$ cat config.mk
export PLATFORM = asap7
export DESIGN_NAME = spi_tx_phy
export DESIGN_NICKNAME = d
export VERILOG_FILES = /design/src/rtl/spi_tx_phy.sv
export SDC_FILE = /design/constraint.sdc
export NUM_CORES = 1
export LEC_CHECK = 0
export ABC_AREA = 1
export BUFFER_PORTS_ARGS = -buffer_cell BUFx2_ASAP7_75t_R
export CORE_UTILIZATION = 36
export CORNER = BC
export CTS_CLUSTER_SIZE = 12
export DETAILED_ROUTE_END_ITERATION = 16
export PLACE_DENSITY = 0.52
export REMOVE_ABC_BUFFERS = 1
export SETUP_SLACK_MARGIN = 30.0
export SYNTH_ARGS = -nofsm -noshare
export SYNTH_HDL_FRONTEND = slang
export SYNTH_SLANG_ARGS = --single-unit
$ cat constraint.sdc
# times in ps, capacitances in fF
create_clock -name clk -period 430 [get_ports clk]
set_clock_uncertainty 20 [all_clocks]
set_input_delay 107.5 -clock clk [delete_from_list [all_inputs] [get_ports clk]]
set_output_delay 107.5 -clock clk [all_outputs]
set_load 1 [all_outputs]
$ cat src/rtl/spi_tx_phy.sv
// ---------------------------------------------------------------------------
// spi_tx_phy
//   Transmit-only SPI PHY for an LCD panel, SPI mode 0 (SCK idles low, data
//   changes on the falling edge, sampled by the panel on the rising edge),
//   MSB first. One 8- or 32-bit word per transfer. Every pin is a flop
//   output.
//
// Parameters
//   CLK_DIV       SCK half-period in clk cycles (1..255)
//
// Ports
//   clk           single clock, rising edge
//   rst_n         asynchronous active-low reset
//   spi_mosi      [31:0] word to send (narrow transfers use [7:0])
//   spi_begin     transfer request, sampled while idle
//   spi_wide      1 = 32-bit transfer, 0 = 8-bit transfer
//   spi_cs        chip-select level wanted while idle (1 = deselect)
//   lcd_data_cmd  D/C level latched at transfer start (1 = data)
//   spi_busy      transfer in progress
//   lcd_sck       serial clock pin
//   lcd_sdo       serial data pin
//   lcd_cs_n      chip-select pin, active low
//   lcd_dc        data/command pin
// ---------------------------------------------------------------------------
module spi_tx_phy #(
    parameter int CLK_DIV = 1
) (
    input  logic        clk,
    input  logic        rst_n,
    input  logic [31:0] spi_mosi,
    input  logic        spi_begin,
    input  logic        spi_wide,
    input  logic        spi_cs,
    input  logic        lcd_data_cmd,
    output logic        spi_busy,
    output logic        lcd_sck,
    output logic        lcd_sdo,
    output logic        lcd_cs_n,
    output logic        lcd_dc
);

    typedef enum logic [1:0] {
        ST_IDLE = 2'd0,
        ST_LOW  = 2'd1,
        ST_HIGH = 2'd2
    } state_t;

    // Last count value of each SCK half-period.
    localparam logic [7:0] HALF_TC = 8'(CLK_DIV - 1);

    state_t      state_q,    state_d;
    logic [31:0] shreg_q,    shreg_d;
    logic [5:0]  bit_cnt_q,  bit_cnt_d;
    logic [7:0]  half_cnt_q, half_cnt_d;
    logic        busy_q,     busy_d;
    logic        sck_q,      sck_d;
    logic        sdo_q,      sdo_d;
    logic        cs_n_q,     cs_n_d;
    logic        dc_q,       dc_d;

    logic        half_done;
    logic [5:0]  bit_cnt_dec;
    logic [31:0] shreg_shift;
    logic [31:0] load_word;

    assign half_done   = (half_cnt_q == HALF_TC);
    // Saturating decrement: the bit counter never wraps below zero.
    assign bit_cnt_dec = (bit_cnt_q != 6'd0) ? (bit_cnt_q - 6'd1) : 6'd0;
    assign shreg_shift = {shreg_q[30:0], 1'b0};
    // Narrow words are left-justified so bit 31 is always the next bit out.
    assign load_word   = spi_wide ? spi_mosi : {spi_mosi[7:0], 24'h0};

    // NOTE: every variable gets its default (hold) value first, so no path
    // through the case statement can leave one unassigned and infer a latch.
    always_comb begin
        state_d    = state_q;
        shreg_d    = shreg_q;
        bit_cnt_d  = bit_cnt_q;
        half_cnt_d = half_cnt_q;
        busy_d     = busy_q;
        sck_d      = sck_q;
        sdo_d      = sdo_q;
        dc_d       = dc_q;

        unique case (state_q)
            ST_IDLE: begin
                sck_d      = 1'b0;
                sdo_d      = 1'b0;
                half_cnt_d = 8'd0;
                if (spi_begin) begin
                    shreg_d   = load_word;
                    bit_cnt_d = spi_wide ? 6'd32 : 6'd8;
                    dc_d      = lcd_data_cmd;
                    busy_d    = 1'b1;
                    // First data bit must already be on the pin for the LOW phase.
                    sdo_d     = load_word[31];
                    state_d   = ST_LOW;
                end
            end

            ST_LOW: begin
                sck_d = 1'b0;
                sdo_d = shreg_q[31];
                if (half_done) begin
                    half_cnt_d = 8'd0;
                    sck_d      = 1'b1;
                    state_d    = ST_HIGH;
                end else begin
                    half_cnt_d = half_cnt_q + 8'd1;
                end
            end

            ST_HIGH: begin
                sck_d = 1'b1;
                if (half_done) begin
                    half_cnt_d = 8'd0;
                    shreg_d    = shreg_shift;
                    bit_cnt_d  = bit_cnt_dec;
                    sck_d      = 1'b0;
                    if (bit_cnt_dec != 6'd0) begin
                        // Falling SCK edge: present the next bit together with it.
                        sdo_d   = shreg_shift[31];
                        state_d = ST_LOW;
                    end else begin
                        sdo_d   = 1'b0;
                        busy_d  = 1'b0;
                        state_d = ST_IDLE;
                    end
                end else begin
                    half_cnt_d = half_cnt_q + 8'd1;
                end
            end

            default: begin
                state_d = ST_IDLE;
                busy_d  = 1'b0;
                sck_d   = 1'b0;
                sdo_d   = 1'b0;
            end
        endcase

        // Chip select is forced low for the whole transfer and otherwise follows
        // the requested level, so a deselect queued with the last word takes
        // effect on the edge that ends that word.
        cs_n_d = busy_d ? 1'b0 : spi_cs;
    end

    // NOTE: sequential state uses non-blocking assignments only, so every flop
    // samples the pre-edge values computed above regardless of block order.
    always_ff @(posedge clk or negedge rst_n) begin
        if (!rst_n) begin
            state_q    <= ST_IDLE;
            shreg_q    <= 32'h0;
            bit_cnt_q  <= 6'd0;
            half_cnt_q <= 8'd0;
            busy_q     <= 1'b0;
            sck_q      <= 1'b0;
            sdo_q      <= 1'b0;
            cs_n_q     <= 1'b1;
            dc_q       <= 1'b0;
        end else begin
            state_q    <= state_d;
            shreg_q    <= shreg_d;
            bit_cnt_q  <= bit_cnt_d;
            half_cnt_q <= half_cnt_d;
            busy_q     <= busy_d;
            sck_q      <= sck_d;
            sdo_q      <= sdo_d;
            cs_n_q     <= cs_n_d;
            dc_q       <= dc_d;
        end
    end

    assign spi_busy = busy_q;
    assign lcd_sck  = sck_q;
    assign lcd_sdo  = sdo_q;
    assign lcd_cs_n = cs_n_q;
    assign lcd_dc   = dc_q;

endmodule
==> flow_summary.yaml, run 1 <==
run_status:
  status: "complete, no violations"
cts:
  cts_sinks: 53
  clk_pin_slew_ps: 23
  cts_setup_buffers: 0
  clk_latency_ps: 45
  cts_tree: "built"
  clock_path_buffers: 2
  h-tree-depth: 2
  numCtsBuffers: 5
  postCtsHoldBufs: 0
  cts_root_buf: "BUFx4"
  cts-resized-gates: 0
layout:
  fill_cells: 742
  diodes: 0
  layoutNonFillerInstCount: 534
  num-nets-final: 487
  fin_util: 0.420
  stdcell_area_sq_um: 54.8
  syn2layout_area_growth_pct: 14.3
  multiInputGateArea_sq_um: 22.7
  drive_gt1_frac: 0.209
  seq_area_sq_um: 20.1
setup_path:
  worst_path_most_repeated_cell: "NOR2x2"
  rr_worst_depth: 9
  r2r-start: "state_q[0]$_DFFE_PN0P_"
  crit_chain: "INVx1, NOR2x2, INVx3, NOR2x2, INVx4, NAND2x2, BUFx6f, NAND2x1, OAI21x1"
  cp_slowest_cell: "DFFASRHQNx1"
  path_delay_family: "simple AND/OR/NAND/NOR gates"
  crit_fanout: 36
  path_class: "reg2reg"
  cp.arrival_ps: 355
  required_ps: 449
  r2r_slack_ps: 94
  reg2reg_to: "shreg_q[6]$_DFFE_PN0P_"
  worst-path-buf-inv: 4
  cp-start-kind: "register"
  cpPeakStageDelay_ps: 72
  critPathCaptureType: "register"
pwr:
  clkPwrFrac: 0.152
  swShare: 0.445
  ir_worst_vdd_mv: 2.31
  p_seq_frac: 0.351
  power_mw: 0.641
  p_leak_nw: 25.4
  p_comb_frac: 0.497
  p_switching_mw: 0.285
  intPower_mw: 0.355
  power.density_nw_per_um2: 11700
synth:
  syn_avg_cell_area_sq_um: 0.132
  synth_commonest_cells: "65 x INVx1, 53 x DFFASRHQNx1, 47 x AO21x1"
  synth_seq_cells: 53
  synth_seq_area_share: 0.419
  postSynthCellCount: 363
  synth_cell_type_count: 30
  netlist_area_sq_um: 48.0
  yosysWarnings: 1
  yosysMostFrequentCell: "INVx1"
  synth_area_leaders: "DFFASRHQNx1 42%, AO21x1 8.6%, OAI21x1 7.1%, NAND2x1 6.7%, INVx1 5.9%"
  yosysTopAreaCell: "DFFASRHQNx1"
  synthArstFlopShare: 1.00
  synth_top_area_share: 0.419
  ys.flop_type: "DFFASRHQNx1"
detailed_routing:
  wl_per_cell_microns: 1.57
  ant_nets: 0
  wl_m3_microns: 406
  routed_via_density: 5.80
  num_vias: 3095
  m2_length_microns: 355
  m4WireLength_microns: 50
  drc: 0
  drt_iter0_drc: 75
  drt_pass1_iterations: 3
  wirelength_microns: 836
placed_design:
  hpwl_microns: 610
  place_area_sq_um: 54.0
  port_buffers: 42
  preCtsSetupSlack_ps: 101
  gp_congestion: 0.517
  place_inst: 526
run:
  maxCapViolCount: 0
hold_path:
  min_path_cells: 1
  hp-class: "reg2reg"
  whs_endpoint: "shreg_q[26]$_DFFE_PN0P_"
  worstHoldStart: "shreg_q[26]$_DFFE_PN0P_"
sta:
  finalSetupTns_ps: 0
  clock.fmax_mhz: 2970
  tightest_slew_ps: 130
  post-route-min-period_ps: 336
  final.period_utilization: 0.782
  rsz0062_at_grt: "false"
  fin_ws_ps: 93.7
  timing.hold.ws_ps: 17.9
  drv_slew: 0
  worst_slew_margin_rel: 0.594
  setup_viol: 0
  hold_viol: 0
global_routing:
  grt_overflow: 0
  grt_pass1_vias: 3063
  grt_use_total: 0.0597
  grt_pass1_wl_mm: 1.42
  grt_max_degree: 37
die:
  fp.dieH_microns: 13.5
  fp.coreArea_sq_um: 130
  die_w_microns: 13.5
  core.rowCount: 42
  num_io_pins: 43
  start_util: 0.368
  die-area_sq_um: 183
==> per-layer routing <==
layer | track usage | share of wire | vias up
M1 | - | - | 1273
M2 | 0.137 | 0.42 | 1708
M3 | 0.119 | 0.49 | 89
M4 | 0.0205 | 0.060 | 25
M5 | 0.0150 | 0.029 | 0
M6 | 0 | 0 | 0
M7 | 0 | 0 | -
==> sequential cells by signal, indices dropped and copies added (netlist names) <==
name        count
half_cnt_q      8
lcd_sdo         1
lcd_sck         1
state_q         2
shreg_q        32
bit_cnt_q       6
lcd_cs_n        1
spi_busy        1
lcd_dc          1
==> cells by family after synthesis <==
| logic type | count (synthesis) | share of synthesized area |
|---|---|---|
| flops | 53 | 0.419 |
| simple gates | 119 | 0.243 |
| xor+xnor | 2 | 0.00669 |
| other cells | 1 | 0.000912 |
| buf+inv | 86 | 0.107 |
| compound gates | 102 | 0.224 |
==> worst max path at each step <==
stage	startpoint	to	slack [ps]	depth (start not counted)
finish	state_q[0]$_DFFE_PN0P_	shreg_q[6]$_DFFE_PN0P_	94	9
global route	state_q[0]$_DFFE_PN0P_	shreg_q[3]$_DFFE_PN0P_	96	9
CTS	state_q[0]$_DFFE_PN0P_	shreg_q[6]$_DFFE_PN0P_	111	9
detailed placement	spi_begin	shreg_q[6]$_DFFE_PN0P_	101	7
global placement	spi_begin	bit_cnt_q[3]$_DFFE_PN0P_	104	7
floorplan	state_q[0]$_DFFE_PN0P_	shreg_q[16]$_DFFE_PN0P_	88	8
==> cell usage in the layout, fill, tap and decap left out, drive strengths merged <==
master and count:
NOR2 27, OAI21 29, XOR2 2, AND2 4, BUF 51, OA22 5
NAND3 3, AOI21 7, AND4 2, OAI22 4, OA21 7, OR2 4
AND3 30, NAND2 46, TIEHI 53, DFFASRHQN 53, NOR3 3, AO22 1
AOI22 1, INV 70, AO21 48
==> final cells by class <==
type	count	share of cell area
Sequential cell	53	0.367
Multi-Input combinational cell	223	0.414
Tie cell	53	0.0423
Inverter	68	0.0564
Tap cell	84	0.0447
Clock buffer	6	0.0106
Timing Repair Buffer	45	0.0617
Clock inverter	2	0.00319
==> power by group through the flow <==
stage	clock (mW)	sequential [mW]	combinational (mW)
final	0.0971	0.225	0.318
after global routing	0.104	0.228	0.337
after CTS	0.0995	0.226	0.321
after detailed placement	0	0.230	0.320
after global placement	0	0.231	0.319
after floorplan	0	0.226	0.274
Note: power is estimated with default switching activity, not from simulation.
==> run 2: changes to the inputs <==
--- a/config.mk
+++ b/config.mk
@@ -11,7 +11,7 @@
 export CORNER = BC
 export CTS_CLUSTER_SIZE = 12
 export DETAILED_ROUTE_END_ITERATION = 16
-export PLACE_DENSITY = 0.52
+export PLACE_DENSITY = 0.54
 export REMOVE_ABC_BUFFERS = 1
 export SETUP_SLACK_MARGIN = 30.0
 export SYNTH_ARGS = -nofsm -noshare
==> constraint.sdc (replaced) <==
# times in ps, capacitances in fF
create_clock -name clk -period 280 [get_ports clk]
set_clock_uncertainty 20 [all_clocks]
set_input_delay 70 -clock clk [delete_from_list [all_inputs] [get_ports clk]]
set_output_delay 70 -clock clk [all_outputs]
set_load 1 [all_outputs]
==> flow_summary.yaml, run 2 (synthesis results as in run 1) <==
placed_design:
  place_area_sq_um: 54.7
  port_buffers: 42
  preCtsSetupSlack_ps: 36.2
  gp_congestion: 0.507
  hpwl_microns: 622
die:
  start_util: 0.368
  die_w_microns: 13.5
  num_io_pins: 43
  fp.dieH_microns: 13.5
  die-area_sq_um: 183
  fp.coreArea_sq_um: 130
  core.rowCount: 42
setup_path:
  r2r_slack_ps: 47
  cp-start-kind: "register"
  cp.arrival_ps: 245
  r2r-start: "bit_cnt_q[0]$_DFFE_PN0P_"
  required_ps: 292
  reg2reg_to: "spi_busy$_DFF_PN0_"
  path_class: "reg2reg"
  critPathCaptureType: "register"
  crit_fanout: 5
  rr_worst_depth: 8
pwr:
  power_mw: 1.01
  ir_worst_vdd_mv: 4.54
  p_leak_nw: 27.0
  power.density_nw_per_um2: 18000
layout:
  stdcell_area_sq_um: 56.1
  diodes: 0
  top_register: "shreg_q"
  num-nets-final: 500
  syn2layout_area_growth_pct: 17.0
  largest_register_ffs: 32
  layout_commonest_cell: "INVx1"
  final_cell_mix: "65 x INVx1, 53 x DFFASRHQNx1, 53 x TIEHIx1"
  fin_util: 0.430
  largestRegisters: "shreg_q: 32 flops, half_cnt_q: 8 flops, bit_cnt_q: 6 flops"
  drive_gt1_frac: 0.229
sta:
  post-route-min-period_ps: 233
  tightest_slew_ps: 104
  fin_ws_ps: 46.9
  rsz0062_at_grt: "false"
  finalSetupTns_ps: 0
  final.period_utilization: 0.833
  setup_viol: 0
  worst_slew_margin_rel: 0.675
  clock.fmax_mhz: 4290
  hold_viol: 0
  drv_slew: 0
cts:
  cts_tree: "built"
  h-tree-depth: 2
  cts_sinks: 53
  clk_pin_slew_ps: 21
  cts_root_buf: "BUFx4"
  clock_path_buffers: 2
  numCtsBuffers: 5
  clk_latency_ps: 44
detailed_routing:
  num_vias: 3229
  routed_via_density: 5.91
  m2_length_microns: 363
  drt_pass1_iterations: 2
  drt_iter0_drc: 78
  wl_per_cell_microns: 1.57
  drc: 0
  m4WireLength_microns: 60
  ant_nets: 0
  wl_m3_microns: 416
  wirelength_microns: 856
global_routing:
  grt_pass1_vias: 3038
  grt_overflow: 0
  grt_max_degree: 35
  grt_use_total: 0.0595
  grt_pass1_wl_mm: 1.39
run:
  maxCapViolCount: 0
hold_path:
  hp-class: "in2async"
run_status:
  status: "complete, no violations"
## run 2: cell count changes in the layout (fill, tap and decap cells not counted)
cell | before | now
BUFx8 | 0 | 1
INVx4 | 4 | 2
BUFx6f | 1 | 4
BUFx3 | 2 | 12
## run 2: timing repair
item	CTS	global route
setup buffers	0	7
endpoints found under the setup margin	0	12
resized for setup	0	0
hold buffers	0	0
## run 2: area by class of cell
| class | instances | area, sq um |
|---|---|---|
| Fill cell | 708 | 74.3 |
| Multi-Input combinational cell | 223 | 22.7 |
| Sequential cell | 53 | 20.1 |
| Timing Repair Buffer | 58 | 4.69 |
| Inverter | 68 | 3.09 |
| Tap cell | 84 | 2.45 |
| Tie cell | 53 | 2.32 |
| Clock buffer | 7 | 0.758 |
## run 2: worst max-delay path by stage
stage	start	to	cells past startpoint
3_3_place_gp	state_q[1]$_DFFE_PN0P_	shreg_q[16]$_DFFE_PN0P_	8
2_1_floorplan	state_q[0]$_DFFE_PN0P_	shreg_q[16]$_DFFE_PN0P_	8
5_1_grt	bit_cnt_q[0]$_DFFE_PN0P_	spi_busy$_DFF_PN0_	8
6_report	bit_cnt_q[0]$_DFFE_PN0P_	spi_busy$_DFF_PN0_	8
4_1_cts	state_q[1]$_DFFE_PN0P_	shreg_q[18]$_DFFE_PN0P_	8
3_5_place_dp	state_q[1]$_DFFE_PN0P_	shreg_q[20]$_DFFE_PN0P_	8
## run 2: per-stage QoR
step / cells / hold slack [ps]
finish: 546 / 11.7
global route: 546 / 11.9
CTS: 539 / 12.5
detailed placement: 532 / 17.9
global placement: 532 / 17.7
floorplan: 397 / 16.3
## run 2: power breakdown
group	switching, mW	internal, mW
logic	0.298	0.221
registers	0.0488	0.292
clock network	0.0884	0.0639
## run 2: worst max-delay path, cell delays in order, from the launching register on
cell and delay [ps]:
DFFASRHQNx1 64, NAND2x2 29, NOR2x2 20, AOI21x1 17, NOR2x1 11, NAND2x1 18, NOR2x1 12, NAND2x1 12
AND2x2 16
## run 2: routing by layer
metal,up-vias,GRT usage,part of all wire
M5,0,0.0132,0.018
M2,1784,0.140,0.42
M3,122,0.116,0.49
M6,0,0,0
M4,25,0.0227,0.070
M1,1298,-,-
M7,-,0,0
==> run 3: changes to the inputs <==
--- a/config.mk
+++ b/config.mk
@@ -5,13 +5,13 @@
 export SDC_FILE = /design/constraint.sdc
 export NUM_CORES = 1
 export LEC_CHECK = 0
-export ABC_AREA = 1
+export ABC_AREA = 0
 export BUFFER_PORTS_ARGS = -buffer_cell BUFx2_ASAP7_75t_R
 export CORE_UTILIZATION = 36
 export CORNER = BC
 export CTS_CLUSTER_SIZE = 12
 export DETAILED_ROUTE_END_ITERATION = 16
-export PLACE_DENSITY = 0.54
+export PLACE_DENSITY = 0.53
 export REMOVE_ABC_BUFFERS = 1
 export SETUP_SLACK_MARGIN = 30.0
 export SYNTH_ARGS = -nofsm -noshare
==> constraint.sdc (replaced) <==
# times in ps, capacitances in fF
create_clock -name clk -period 230 [get_ports clk]
set_clock_uncertainty 20 [all_clocks]
set_input_delay 57.5 -clock clk [delete_from_list [all_inputs] [get_ports clk]]
set_output_delay 57.5 -clock clk [all_outputs]
set_load 1 [all_outputs]
==> flow_summary.yaml, run 3 <==
cts:
  cts_root_buf: "BUFx2"
  clock_path_buffers: 2
  clk_latency_ps: 44
  clk_pin_slew_ps: 37
  cts_tree: "built"
  h-tree-depth: 2
  cts_sinks: 53
  numCtsBuffers: 5
pwr:
  power.density_nw_per_um2: 34800
  swShare: 0.362
  clkPwrFrac: 0.094
  p_switching_mw: 0.657
  p_leak_nw: 25.6
  p_comb_frac: 0.573
  p_seq_frac: 0.333
  ir_worst_vdd_mv: 10.5
  power_mw: 1.82
  intPower_mw: 1.16
die:
  die-area_sq_um: 157
  core.rowCount: 38
  start_util: 0.371
  fp.dieH_microns: 12.5
  die_w_microns: 12.5
  num_io_pins: 43
  fp.coreArea_sq_um: 107
setup_path:
  r2r-start: "state_q[1]$_DFFE_PN0P_"
  crit_fanout: 5
  cp-start-kind: "register"
  path_class: "reg2reg"
  crit_start: "state_q[1]$_DFFE_PN0P_"
  cp.arrival_ps: 218
  critPathCaptureType: "register"
  required_ps: 240
sta:
  rsz0062_at_grt: "true"
  post-route-min-period_ps: 208
  timing.hold.ws_ps: 4.47
  finalSetupTns_ps: 0
  final.period_utilization: 0.904
  tightest_slew_ps: 71.1
  worst_slew_margin_rel: 0.778
  hold_viol: 0
  setup_viol: 0
  drv_slew: 0
  clock.fmax_mhz: 4810
detailed_routing:
  ant_nets: 0
  drt_pass1_iterations: 4
  routed_via_density: 6.39
  drc: 0
  wl_per_cell_microns: 1.75
  wl_m3_microns: 378
  wirelength_microns: 826
  m2_length_microns: 343
  m4WireLength_microns: 75
  drt_iter0_drc: 133
  num_vias: 3018
placed_design:
  hpwl_microns: 547
  gp_congestion: 0.513
  port_buffers: 42
layout:
  diodes: 0
  largest_register_ffs: 32
  fin_util: 0.486
  final_cell_mix: "53 x DFFASRHQNx1, 53 x TIEHIx1, 48 x BUFx2"
  top_register: "shreg_q"
  fill_cells: 594
  drive_gt1_frac: 0.394
  syn2layout_area_growth_pct: 30.8
  num-nets-final: 433
  largestRegisters: "shreg_q: 32 flops, half_cnt_q: 8 flops, bit_cnt_q: 6 flops"
synth:
  synth_commonest_cells: "53 x DFFASRHQNx1, 44 x INVx1, 20 x AO21x1"
  synth-compound-area-share: 0.271
  synth_area_leaders: "DFFASRHQNx1 50%, AO221x1 5.8%, INVx1 4.8%, AO21x1 4.4%, OA21x2 4.3%"
  postSynthCellCount: 265
  ys.flop_type: "DFFASRHQNx1"
  synth_cell_type_count: 30
  synthArstFlopShare: 1.00
  yosys.area_share.simple: 0.136
  synth-xor-area-share: 0.00804
  synth_seq_cells: 53
  yosysMostFrequentCell: "DFFASRHQNx1"
  yosysTopAreaCell: "DFFASRHQNx1"
  synth_top_area_share: 0.503
  synth_comb_area_leader: "compound AO/OA/AOI/OAI gates"
  synth-adder-area-share: 0
  yosysWarnings: 1
  synth_seq_area_share: 0.503
  netlist_area_sq_um: 39.9
  syn_avg_cell_area_sq_um: 0.151
run_status:
  status: "complete, no violations"
hold_path:
  worstHoldStart: "lcd_data_cmd"
  hp-class: "in2reg"
global_routing:
  grt_overflow: 0
  grt_max_degree: 37
  grt_use_total: 0.0638
  grt_pass1_wl_mm: 1.27
  grt_pass1_vias: 2701
run:
  maxCapViolCount: 0
## run 3: changes by cell type in the layout (fill, tap and decap cells not counted), moves of 15 or more
cell,previous run,this run
AO21x1,47,20
OAI21x1,29,4
AND3x1,30,7
NAND2x1,37,14
INVx1,65,44
NOR2x1,23,3
AO221x1,0,16
BUFx3,12,27
## run 3: kinds of logic after synthesis
| family | after synthesis |
|---|---|
| compound gates | 91 |
| xor+xnor | 2 |
| buf+inv | 59 |
| flops | 53 |
| other cells | 1 |
| simple gates | 59 |
## run 3: what timing repair did
action | CTS | global route
cloned | 0 | 2
endpoints found under the hold margin | 17 | 0
setup endpoints to repair | 45 | 45
hold buffers | 1 | 0
setup buffers | 9 | 12
pin swaps | 5 | 11
gates resized for setup | 16 | 13
## run 3: final timing paths
check                                                 end  slack (ps)  cells past startpoint
worst min-delay path                   lcd_dc$_DFFE_PN0P_           4                      2
max in group asynchronous         shreg_q[26]$_DFFE_PN0P_         127                      3
min in group asynchronous       half_cnt_q[4]$_DFFE_PN0P_           8                      2
worst max register to register    shreg_q[24]$_DFFE_PN0P_          22                      6
worst min register to register    shreg_q[25]$_DFFE_PN0P_          19                      1
worst max-delay path              shreg_q[24]$_DFFE_PN0P_          22                      6
## run 3: cell type report
type	count	area [sq um]	area share
repair buffers	85	7.81	0.150
inverters	44	1.92	0.0369
well taps	76	2.22	0.0424
tie cells	53	2.32	0.0444
flip-flops and latches	53	20.1	0.385
clock inverters	1	0.0729	0.00140
clock buffers	7	0.612	0.0117
multi-input cells	153	17.2	0.329
## run 3: power groups by stage
stage               combinational (mW)  clock (mW)  sequential [mW]
floorplan                        0.663           0            0.620
global placement                 0.821           0            0.624
detailed placement               0.823           0            0.626
CTS                              0.910       0.173            0.612
global route                      1.08       0.183            0.613
finish                            1.04       0.170            0.605
## run 3: critical path, cell delays in order, from the launching register on
cell and delay [ps]:
DFFASRHQNx1 57, BUFx3 23, AND3x4 22, OR2x6 21
BUFx6f 13, OA211x2 27, AOI21x1 9
## run 3: stage by stage
step | cell area [sq um] | cells | worst slack [ps]
2_1_floorplan | 40.9 | 302 | -33.8
3_3_place_gp | 48.0 | 440 | 11.6
3_5_place_dp | 48.0 | 440 | 11.7
4_1_cts | 50.3 | 458 | 20.9
5_1_grt | 52.2 | 472 | 18.7
6_report | 52.2 | 472 | 22.1
## run 3: layer usage
metal  vias up  part of all wire  global-route usage
M7           -                 0                   0
M6           0                 0                   0
M5           0             0.034              0.0178
M4          29             0.091              0.0219
M3         166              0.46               0.117
M2        1682              0.42               0.158
M1        1141                 -                   -
